### config.mk
export PLATFORM = ihp-sg13g2
export DESIGN_NAME = synth_cfg_writer
export DESIGN_NICKNAME = d
export VERILOG_FILES = /design/src/rtl/synth_cfg_pkg.sv /design/src/rtl/synth_cfg_fifo.sv /design/src/rtl/synth_cfg_writer.sv
export SDC_FILE = /design/constraint.sdc
export NUM_CORES = 1
export LEC_CHECK = 0
export BUFFER_PORTS_ARGS = -buffer_cell sg13g2_buf_2
export CORE_MARGIN = 20
export CORE_UTILIZATION = 40
export DETAILED_ROUTE_END_ITERATION = 12
export MAX_ROUTING_LAYER = Metal4
export PLACE_DENSITY = 0.67
export SLEW_MARGIN = 40
export SYNTH_ARGS = -nofsm -noshare
export SYNTH_HDL_FRONTEND = slang
export SYNTH_SLANG_ARGS = --single-unit
export TNS_END_PERCENT = 5
### constraint.sdc
create_clock -name clk -period 1.22 [get_ports clk]
set_clock_uncertainty 0.05 [all_clocks]
set_input_delay 0.122 -clock clk [delete_from_list [all_inputs] [get_ports clk]]
set_output_delay 0.122 -clock clk [all_outputs]
set_load 0.01 [all_outputs]
### src/rtl/synth_cfg_pkg.sv
// rtl/synth_cfg_pkg.sv - shared widths, FSM state type and helpers for the config-port writer
package synth_cfg_pkg;

    localparam int CFG_DATA_W = 8;
    localparam int CFG_ADDR_W = 3;

    typedef enum logic [1:0] {
        ST_IDLE   = 2'd0,
        ST_SETUP  = 2'd1,
        ST_STROBE = 2'd2,
        ST_HOLD   = 2'd3
    } cfg_wr_state_t;

    // Larger of two integers; sizes the shared phase counter.
    function automatic int max2(input int a, input int b);
        return (a > b) ? a : b;
    endfunction

endpackage

### src/rtl/synth_cfg_fifo.sv
// rtl/synth_cfg_fifo.sv - synchronous request FIFO with registered count and full/empty flags
module synth_cfg_fifo
    import synth_cfg_pkg::*;
#(
    parameter int WIDTH = CFG_ADDR_W + CFG_DATA_W,
    parameter int DEPTH = 4
) (
    input  logic                       clk,
    input  logic                       rst_n,
    input  logic                       i_push,
    input  logic [WIDTH-1:0]           i_push_data,
    input  logic                       i_pop,
    output logic [WIDTH-1:0]           o_pop_data,
    output logic [$clog2(DEPTH+1)-1:0] o_count,
    output logic                       o_full,
    output logic                       o_empty
);

    localparam int PTR_W = $clog2(DEPTH);
    localparam int CNT_W = $clog2(DEPTH + 1);

    logic [WIDTH-1:0] r_mem [DEPTH];
    logic [PTR_W-1:0] r_wr_ptr;
    logic [PTR_W-1:0] r_rd_ptr;
    logic [CNT_W-1:0] r_count;
    logic             w_push;
    logic             w_pop;

    // Flags derive from the registered count only, so ready never depends on this cycle's pop.
    assign o_full     = (r_count == CNT_W'(DEPTH));
    assign o_empty    = (r_count == '0);
    assign o_count    = r_count;
    assign o_pop_data = r_mem[r_rd_ptr];
    assign w_push     = i_push && !o_full;
    assign w_pop      = i_pop && !o_empty;

    // Storage array: written at the tail, no reset needed because count guards reads.
    always_ff @(posedge clk) begin
        if (w_push) begin
            r_mem[r_wr_ptr] <= i_push_data;
        end
    end

    // Pointers wrap naturally since DEPTH is a power of two; count tracks push minus pop.
    always_ff @(posedge clk or negedge rst_n) begin
        if (!rst_n) begin
            r_wr_ptr <= '0;
            r_rd_ptr <= '0;
            r_count  <= '0;
        end else begin
            if (w_push) begin
                r_wr_ptr <= r_wr_ptr + 1'b1;
            end
            if (w_pop) begin
                r_rd_ptr <= r_rd_ptr + 1'b1;
            end
            case ({w_push, w_pop})
                2'b10:   r_count <= r_count + 1'b1;
                2'b01:   r_count <= r_count - 1'b1;
                default: r_count <= r_count;
            endcase
        end
    end

endmodule

### src/rtl/synth_cfg_writer.sv
// rtl/synth_cfg_writer.sv - buffers register writes and replays them as setup/strobe/hold on the config pins
module synth_cfg_writer
    import synth_cfg_pkg::*;
#(
    parameter int NUM_REGS      = 8,
    parameter int FIFO_DEPTH    = 4,
    parameter int STROBE_CYCLES = 1,
    parameter int HOLD_CYCLES   = 1
) (
    input  logic                  clk,
    input  logic                  rst_n,
    input  logic                  req_valid,
    output logic                  req_ready,
    input  logic [CFG_ADDR_W-1:0] req_addr,
    input  logic [CFG_DATA_W-1:0] req_data,
    output logic [CFG_DATA_W-1:0] cfg_data,
    output logic [NUM_REGS-1:0]   cfg_en,
    output logic                  busy,
    output logic                  addr_err,
    input  logic                  err_clr
);

    localparam int CNT_W      = $clog2(max2(STROBE_CYCLES, HOLD_CYCLES) + 1);
    localparam int FIFO_CNT_W = $clog2(FIFO_DEPTH + 1);
    localparam int ENTRY_W    = CFG_ADDR_W + CFG_DATA_W;

    cfg_wr_state_t           r_state;
    cfg_wr_state_t           w_state_nxt;
    logic [CNT_W-1:0]        r_cnt;
    logic [CNT_W-1:0]        w_cnt_nxt;
    logic [CFG_ADDR_W-1:0]   r_addr;
    logic [CFG_ADDR_W-1:0]   w_addr_nxt;
    logic [CFG_DATA_W-1:0]   r_cfg_data;
    logic [CFG_DATA_W-1:0]   w_cfg_data_nxt;
    logic [NUM_REGS-1:0]     r_cfg_en;
    logic [NUM_REGS-1:0]     w_cfg_en_nxt;
    logic                    r_busy;
    logic                    w_busy_nxt;
    logic                    r_addr_err;
    logic                    w_addr_err_nxt;

    logic                    w_push;
    logic                    w_pop;
    logic [ENTRY_W-1:0]      w_head;
    logic [CFG_ADDR_W-1:0]   w_head_addr;
    logic [CFG_DATA_W-1:0]   w_head_data;
    logic                    w_head_bad;
    logic                    w_addr_ok;
    logic [NUM_REGS-1:0]     w_onehot;
    logic [FIFO_CNT_W-1:0]   w_fifo_count;
    logic [FIFO_CNT_W-1:0]   w_fifo_count_nxt;
    logic                    w_fifo_full;
    logic                    w_fifo_empty;

    assign req_ready   = !w_fifo_full;
    assign w_push      = req_valid && !w_fifo_full;
    assign w_head_addr = w_head[CFG_DATA_W +: CFG_ADDR_W];
    assign w_head_data = w_head[CFG_DATA_W-1:0];
    assign w_head_bad  = (int'(w_head_addr) >= NUM_REGS);
    assign w_addr_ok   = (int'(r_addr) < NUM_REGS);
    assign w_onehot    = {{(NUM_REGS-1){1'b0}}, 1'b1} << r_addr;

    assign cfg_data = r_cfg_data;
    assign cfg_en   = r_cfg_en;
    assign busy     = r_busy;
    assign addr_err = r_addr_err;

    synth_cfg_fifo #(
        .WIDTH (ENTRY_W),
        .DEPTH (FIFO_DEPTH)
    ) u_fifo (
        .clk         (clk),
        .rst_n       (rst_n),
        .i_push      (w_push),
        .i_push_data ({req_addr, req_data}),
        .i_pop       (w_pop),
        .o_pop_data  (w_head),
        .o_count     (w_fifo_count),
        .o_full      (w_fifo_full),
        .o_empty     (w_fifo_empty)
    );

    // State register.
    always_ff @(posedge clk or negedge rst_n) begin
        if (!rst_n) begin
            r_state <= ST_IDLE;
        end else begin
            r_state <= w_state_nxt;
        end
    end

    // Next state and FIFO pop: a new write is fetched from IDLE or straight out of HOLD.
    always_comb begin
        w_state_nxt = r_state;
        w_pop       = 1'b0;
        case (r_state)
            ST_IDLE: begin
                if (!w_fifo_empty) begin
                    w_state_nxt = ST_SETUP;
                    w_pop       = 1'b1;
                end
            end
            ST_SETUP: begin
                w_state_nxt = ST_STROBE;
            end
            ST_STROBE: begin
                if (r_cnt == '0) begin
                    w_state_nxt = ST_HOLD;
                end
            end
            ST_HOLD: begin
                if (r_cnt == '0) begin
                    if (!w_fifo_empty) begin
                        w_state_nxt = ST_SETUP;
                        w_pop       = 1'b1;
                    end else begin
                        w_state_nxt = ST_IDLE;
                    end
                end
            end
            default: begin
                w_state_nxt = ST_IDLE;
            end
        endcase
    end

    // Next values of the registered outputs; cfg_en follows the next state so it is a clean flop output.
    always_comb begin
        w_cnt_nxt = r_cnt;
        if (r_state == ST_SETUP) begin
            w_cnt_nxt = CNT_W'(STROBE_CYCLES - 1);
        end else if (r_state == ST_STROBE && r_cnt == '0) begin
            w_cnt_nxt = CNT_W'(HOLD_CYCLES - 1);
        end else if (r_cnt != '0) begin
            w_cnt_nxt = r_cnt - 1'b1;
        end

        w_cfg_en_nxt = '0;
        if (w_state_nxt == ST_STROBE && w_addr_ok) begin
            w_cfg_en_nxt = w_onehot;
        end

        w_cfg_data_nxt = w_pop ? w_head_data : r_cfg_data;
        w_addr_nxt     = w_pop ? w_head_addr : r_addr;

        if (w_pop && w_head_bad) begin
            w_addr_err_nxt = 1'b1;
        end else if (err_clr) begin
            w_addr_err_nxt = 1'b0;
        end else begin
            w_addr_err_nxt = r_addr_err;
        end

        w_fifo_count_nxt = w_fifo_count + FIFO_CNT_W'(w_push) - FIFO_CNT_W'(w_pop);
        w_busy_nxt       = (w_state_nxt != ST_IDLE) || (w_fifo_count_nxt != '0);
    end

    // Output, latched-address and phase-counter registers.
    always_ff @(posedge clk or negedge rst_n) begin
        if (!rst_n) begin
            r_cnt      <= '0;
            r_addr     <= '0;
            r_cfg_data <= '0;
            r_cfg_en   <= '0;
            r_busy     <= 1'b0;
            r_addr_err <= 1'b0;
        end else begin
            r_cnt      <= w_cnt_nxt;
            r_addr     <= w_addr_nxt;
            r_cfg_data <= w_cfg_data_nxt;
            r_cfg_en   <= w_cfg_en_nxt;
            r_busy     <= w_busy_nxt;
            r_addr_err <= w_addr_err_nxt;
        end
    end

endmodule

==> results_dict.tcl, run 1 <==
set metrics [dict create \
    route.metal3.wl_mm 3.436 \
    num_io_pins 34 \
    cts_resized 0 \
    syn_inst 200 \
    postLayoutCellArea_um2 6965 \
    wire_per_inst_um 25.09 \
    gp_congestion 0.5736 \
    hold_path_class "flip-flop to flip-flop" \
    die_area_um2 25090 \
    fin_nets 333 \
    cp.arrival_ps 1280 \
    power.density_nw_per_um2 1361 \
    critPathRequiredTime_ps 1380 \
    ys_seq_area_share_pct 63.79 \
    clk_latency_ps 340 \
    numCtsBuffers 17 \
    synth.distinct_cells 28 \
    rsz0062_at_grt "false" \
    die_height_um 158.4 \
    crit_path_end_kind "flip-flop" \
    min_period_over_period_pct 91.43 \
    cts_hold_buf 13 \
    antenna_left 0 \
    yosysWarnings 1 \
    n_tap_cell 0 \
    dp_hpwl_mm 5.876 \
    cts_setup_buffers 0 \
    vias 1736 \
    crit_path_start_kind "flip-flop" \
    num_antenna_cells 0 \
    tritoncts "built" \
    fill_cells 722 \
    track_usage_pct 6.614 \
    std_cell_rows 30 \
    antenna_found_initial 0 \
    power_leakage_nw 449.8 \
    coreArea_um2 13390 \
    vias_per_cell 5.375 \
    root_buffer "buf_4" \
    syn_area_per_cell_um2 28.03 \
    syn_to_final_growth_pct 24.24 \
    htree_levels 4 \
    fmax_mhz 896.5 \
    drive_above_1_share_pct 19.50 \
    initialDrtViolationCount 76 \
    period_minus_slack_ps 1116 \
    drv_fanout 1 \
    hold_viol 0 \
    power_mw 9.483 \
    criticalPathCategory "flip-flop to flip-flop" \
    drv_slew 0 \
    setup_viol 0 \
    max-slew-margin-rel_pct 90.83 \
    crit_path_max_fanout 6 \
    wl_metal4_um 46 \
    clock_sinks 73 \
    clock_path_buffers 2 \
    drc 0 \
    finalSetupTns_ps 0 \
    max-vdd-ir-drop_uv 14760 \
    clk_pin_slew_worst_paths_ps 30 \
    cap_violations 0 \
    ys_seq_elements 73 \
    dr.pass1.iters 4 \
    fp.dieW_um 158.4 \
    dpl_cell_area_um2 6323 \
    violations "fanout limit" \
    overflow 0 \
    wl_metal2_mm 4.620 \
    grt_max_degree 17 \
    portBuffers 31 \
    wirelength_mm 8.103 \
    final_core_util_pct 52.02 \
    grt_pass1_wl_mm 12.77 \
    worst_slew_pin_slew_ps 230.1 \
    status "finished, violations left" \
    synth_area_um2 5606 \
    start_util_pct 41.87 \
    first_global_vias 2000 \
]
[synthesized netlist by cell type (all sizes together)]
| library cell | n | area share, % |
|---|---|---|
| mux2 | 57 | 18 |
| nand2b | 4 | 0.65 |
| nand4 | 1 | 0.19 |
| nor2b | 2 | 0.32 |
| tiehi | 1 | 0.13 |
| nand2 | 7 | 0.91 |
| nor2 | 9 | 1.2 |
| a21o | 1 | 0.23 |
| xnor2 | 3 | 0.78 |
| or3 | 2 | 0.49 |
| xor2 | 3 | 0.78 |
| nor3 | 4 | 0.65 |
| a21oi | 2 | 0.42 |
| o21ai | 4 | 0.65 |
| nand3 | 2 | 0.32 |
| inv | 3 | 0.52 |
| tielo | 1 | 0.13 |
| or2 | 1 | 0.16 |
| buf | 9 | 1.7 |
| mux4 | 11 | 7.5 |
| dfrbpq | 73 | 64 |
[cell type report]
cell class	count	area [um2]	area share, %
Sequential cell	73	3576	51.34
Multi-Input combinational cell	113	1889	27.12
Timing Repair Buffer	65	714.9	10.26
Clock buffer	17	391.9	5.626
Tie cell	45	326.6	4.689
Clock inverter	7	38.10	0.5470
Inverter	3	29.03	0.4168
[kinds of logic (layout without fill, tap and decap cells)]
group           after synthesis  after routing  share of synthesized area [%]
compound gates                7              7                          1.294
xor+xnor                      6              6                          1.553
buf+inv                      12             92                          2.265
simple gates                 32             32                          4.919
mux                          68             68                          25.92
flops                        73             73                          63.79
other cells                   2             45                         0.2589
[critical path, stage by stage (launching register included)]
cell      delay [ps]
dfrbpq_1         220
nor2_1            70
a21oi_1          150
nor2b_1          160
buf_2            160
mux2_1           180
[state kept, by name, summed over array words and instances, names as in the netlist]
name / flops
u_fifo.r_mem: 44
u_fifo.r_rd_ptr: 2
cfg_en: 8
u_fifo.r_wr_ptr: 2
r_addr: 3
busy: 1
u_fifo.o_count: 3
r_state: 2
cfg_data: 8
[stage by stage]
stage | worst slack [ps] | hold WS [ps] | std cells
final | 104.5 | 262.2 | 323
after global routing | 6.032 | 276.0 | 323
after CTS | 80.52 | 266.3 | 323
after detailed placement | 83.24 | 254.8 | 286
after global placement | 108.5 | 247.9 | 286
after floorplan | 152.4 | 169.0 | 243
[report_power, final]
group	internal (mW)	switching [mW]	total (mW)
registers	4.83	0.455	5.29
logic	1.68	0.887	2.57
clock network	1.00	0.622	1.63
[layer usage]
layer	up-vias	GRT usage [%]	part of all wire (%)
Metal5	-	-	0
Metal1	984	-	-
Metal3	12	7.558	42
Metal4	0	0	0.57
Metal2	740	12.01	57
[layout by cell type (no fill, tap or decap), drive strengths merged, types with 3 or more instances in the layout]
cell	count
nor2	9
mux4	11
inv	10
xnor2	3
nand2b	4
xor2	3
nand2	7
tiehi	44
mux2	57
o21ai	4
dlygate4sd3	13
dfrbpq	73
nor3	4
buf	69
[final timing paths]
| kind | to | startpoint | slack [ps] | cells past startpoint |
|---|---|---|---|---|
| max | u_fifo.r_mem[1][0] | u_fifo.o_count[1] | 100 | 5 |
| min | u_fifo.r_wr_ptr[0] | u_fifo.r_wr_ptr[0] | 260 | 1 |
| max reg2reg | u_fifo.r_mem[1][0] | u_fifo.o_count[1] | 100 | 5 |
| min reg2reg | u_fifo.r_wr_ptr[0] | u_fifo.r_wr_ptr[0] | 260 | 1 |
| max in group asynchronous | cfg_en[4] | rst_n | 480 | 3 |
| min in group asynchronous | cfg_en[5] | rst_n | 340 | 2 |
Note: power is estimated with default switching activity, not from simulation.
==> run 2: changes to the inputs <==
--- a/config.mk
+++ b/config.mk
@@ -11,2 +11,3 @@
 export DETAILED_ROUTE_END_ITERATION = 12
+export GPL_TIMING_DRIVEN = 0
 export MAX_ROUTING_LAYER = Metal4
==> constraint.sdc (replaced) <==
create_clock -name clk -period 1.22 [get_ports clk]
set_clock_uncertainty 0.05 [all_clocks]
set_input_delay 0.244 -clock clk [delete_from_list [all_inputs] [get_ports clk]]
set_output_delay 0.244 -clock clk [all_outputs]
set_load 0.01 [all_outputs]
==> run 2 against run 1 <==
  * The flow still finishes with violations (fanout limit)
  * Critical endpoint is now req_ready
  * First-iteration DRC count decreased by 5.3%
  * Critical path type is now flip-flop to primary output
  * Via count fell by 0.17%
  * Register-to-register slack about the same
  * Hold slack lost 200 ps
  * Largest cell class unchanged
==> results_dict.tcl, run 2 (synthesized netlist as in run 1, its figures left out) <==
set metrics [dict create \
    dp_hpwl_mm 6.314 \
    rsz0062_at_grt "true" \
    numCtsBuffers 17 \
    grt_max_degree 17 \
    num_io_pins 34 \
    max-vdd-ir-drop_uv 12810 \
    p_int_mw 7.629 \
    criticalPathCategory "flip-flop to primary output" \
    htree_levels 4 \
    hold_path_class "primary input to flip-flop" \
    start_util_pct 41.87 \
    clock_sinks 73 \
    p_comb_share_pct 29.0 \
    max-slew-margin-rel_pct 88.89 \
    setup_viol 0 \
    first_global_vias 1984 \
    cpPeakStageDelay_ps 220 \
    grt_pass1_wl_mm 13.51 \
    n_tap_cell 0 \
    path_cells "nor2_1 > nand2_1 > buf_2" \
    tritoncts "built" \
    antenna_left 0 \
    critPathRequiredTime_ps 930 \
    std_cell_rows 30 \
    die_height_um 158.4 \
    syn_to_final_growth_pct 22.75 \
    crit_path_end_kind "primary output" \
    power_leakage_nw 454.6 \
    violations "fanout limit" \
    vias 1733 \
    clock_path_buffers 2 \
    num_antenna_cells 0 \
    regMostFlops "u_fifo.r_mem" \
    vias_per_cell 5.519 \
    track_usage_pct 7.209 \
    cts_hold_buf 0 \
    gp_congestion 0.5746 \
    drv_fanout 1 \
    clk_latency_ps 340 \
    cp_slowest_cell "dfrbpq_2" \
    fmax_mhz 851.2 \
    crit_path_max_fanout 8 \
    power_mw 9.716 \
    hold_slack_ps 67.08 \
    portBuffers 31 \
    die_area_um2 25090 \
    fp.dieW_um 158.4 \
    fin_cells 314 \
    startpoint "u_fifo.o_count[0]" \
    wirelength_mm 8.794 \
    min_period_over_period_pct 96.30 \
    fill_cells 719 \
    layout_commonest_cell "dfrbpq_1" \
    period_minus_slack_ps 1175 \
    largest_reg_flops 44 \
    dp.cells 286 \
    power.density_nw_per_um2 1412 \
    p_sw_share_pct 21.48 \
    dr.pass1.iters 4 \
    rr_startpoint "u_fifo.o_count[0]" \
    min-delay-start "req_addr[2]" \
    cpLargestDelayFamily "flip-flops" \
    crit_path_start_kind "flip-flop" \
    overflow 0 \
    clk_pin_slew_worst_paths_ps 30 \
    pwr-share-seq_pct 54.1 \
    cp.arrival_ps 880 \
    p_sw_mw 2.087 \
    antenna_found_initial 0 \
    initialDrtViolationCount 72 \
    wire_per_inst_um 28.01 \
    hold_viol 0 \
    pwr-share-clk_pct 16.9 \
    status "finished, violations left" \
    crit_buf_inv 1 \
    cap_violations 0 \
    drv_slew 0 \
    worst_slew_pin_slew_ps 278.5 \
    drive_above_1_share_pct 22.61 \
    layout_common_cells "70 x dfrbpq_1, 57 x mux2_1, 44 x tiehi, 37 x buf_2, 22 x buf_8" \
    coreArea_um2 13390 \
    drc 0 \
    root_buffer "buf_4" \
    fin_nets 324 \
]
-- run 2: cell types whose count changed in the layout (fill, tap and decap cells not counted), sizes merged --
| cell | before | now |
|---|---|---|
| buf | 69 | 73 |
| dlygate4sd3 | 13 | 0 |
-- run 2: timing repair --
item	CTS	global route
pin swaps	3	3
hold endpoints to repair	0	0
cloned	0	0
setup buffers	2	2
resized for setup	15	10
setup endpoints to repair	42	39
-- run 2: metrics by stage --
stage               setup WS, ps  TNS (ps)  utilization, %  instance area, um2
finish                     45.16         0           51.40                6882
global route              -28.65    -48.64           51.40                6882
CTS                        3.830         0           50.68                6786
detailed placement        -301.5     -8211           46.95                6287
global placement          -74.01    -701.3           46.30                6200
floorplan                  152.4         0               -                5919
-- run 2: power groups by stage --
stage / clock network (mW) / logic, mW / registers [mW]
after global placement: 0 / 2.51 / 5.27
after detailed placement: 0 / 2.67 / 5.29
after global routing: 1.78 / 3.03 / 5.34
after floorplan: 0 / 2.02 / 5.20
final: 1.64 / 2.81 / 5.26
after CTS: 1.67 / 2.76 / 5.27
-- run 2: final cells by class --
type	count	area, um2	area share, %
Inverter	3	29.03	0.4218
Clock buffer	17	391.9	5.695
Buffer	9	107.1	1.556
Timing Repair Buffer	47	509.8	7.408
Multi-Input combinational cell	113	1898	27.58
Sequential cell	73	3582	52.04
Tie cell	45	326.6	4.746
Clock inverter	7	38.10	0.5537
-- run 2: worst register-to-register path: cells and delay by family (launching register included) --
kind                   cells  stage delay (ps)
and+or+nand+nor            2              280
AOI/OAI and AO/OA          1              120
DFF                        1              220
muxes                      1              160
buffers and inverters      2              180
-- run 2: path summary, 6_finish.rpt --
path / cells past startpoint / slack, ps / to
setup reg to reg: 6 / 90 / u_fifo.r_mem[0][10]
setup / recovery: 3 / 50 / req_ready
hold / removal: 2 / 70 / u_fifo.r_mem[3][10]
min in group asynchronous: 2 / 170 / r_addr[2]
hold reg to reg: 1 / 260 / u_fifo.r_wr_ptr[0]
max in group asynchronous: 4 / 370 / cfg_en[1]
-- run 2: routing by layer --
metal / up-vias / routed length, um / GRT usage (%)
Metal5: - / 0 / -
Metal4: 0 / 64 / 0
Metal3: 7 / 3824 / 8.302
Metal2: 764 / 4905 / 13.01
Metal1: 962 / - / -
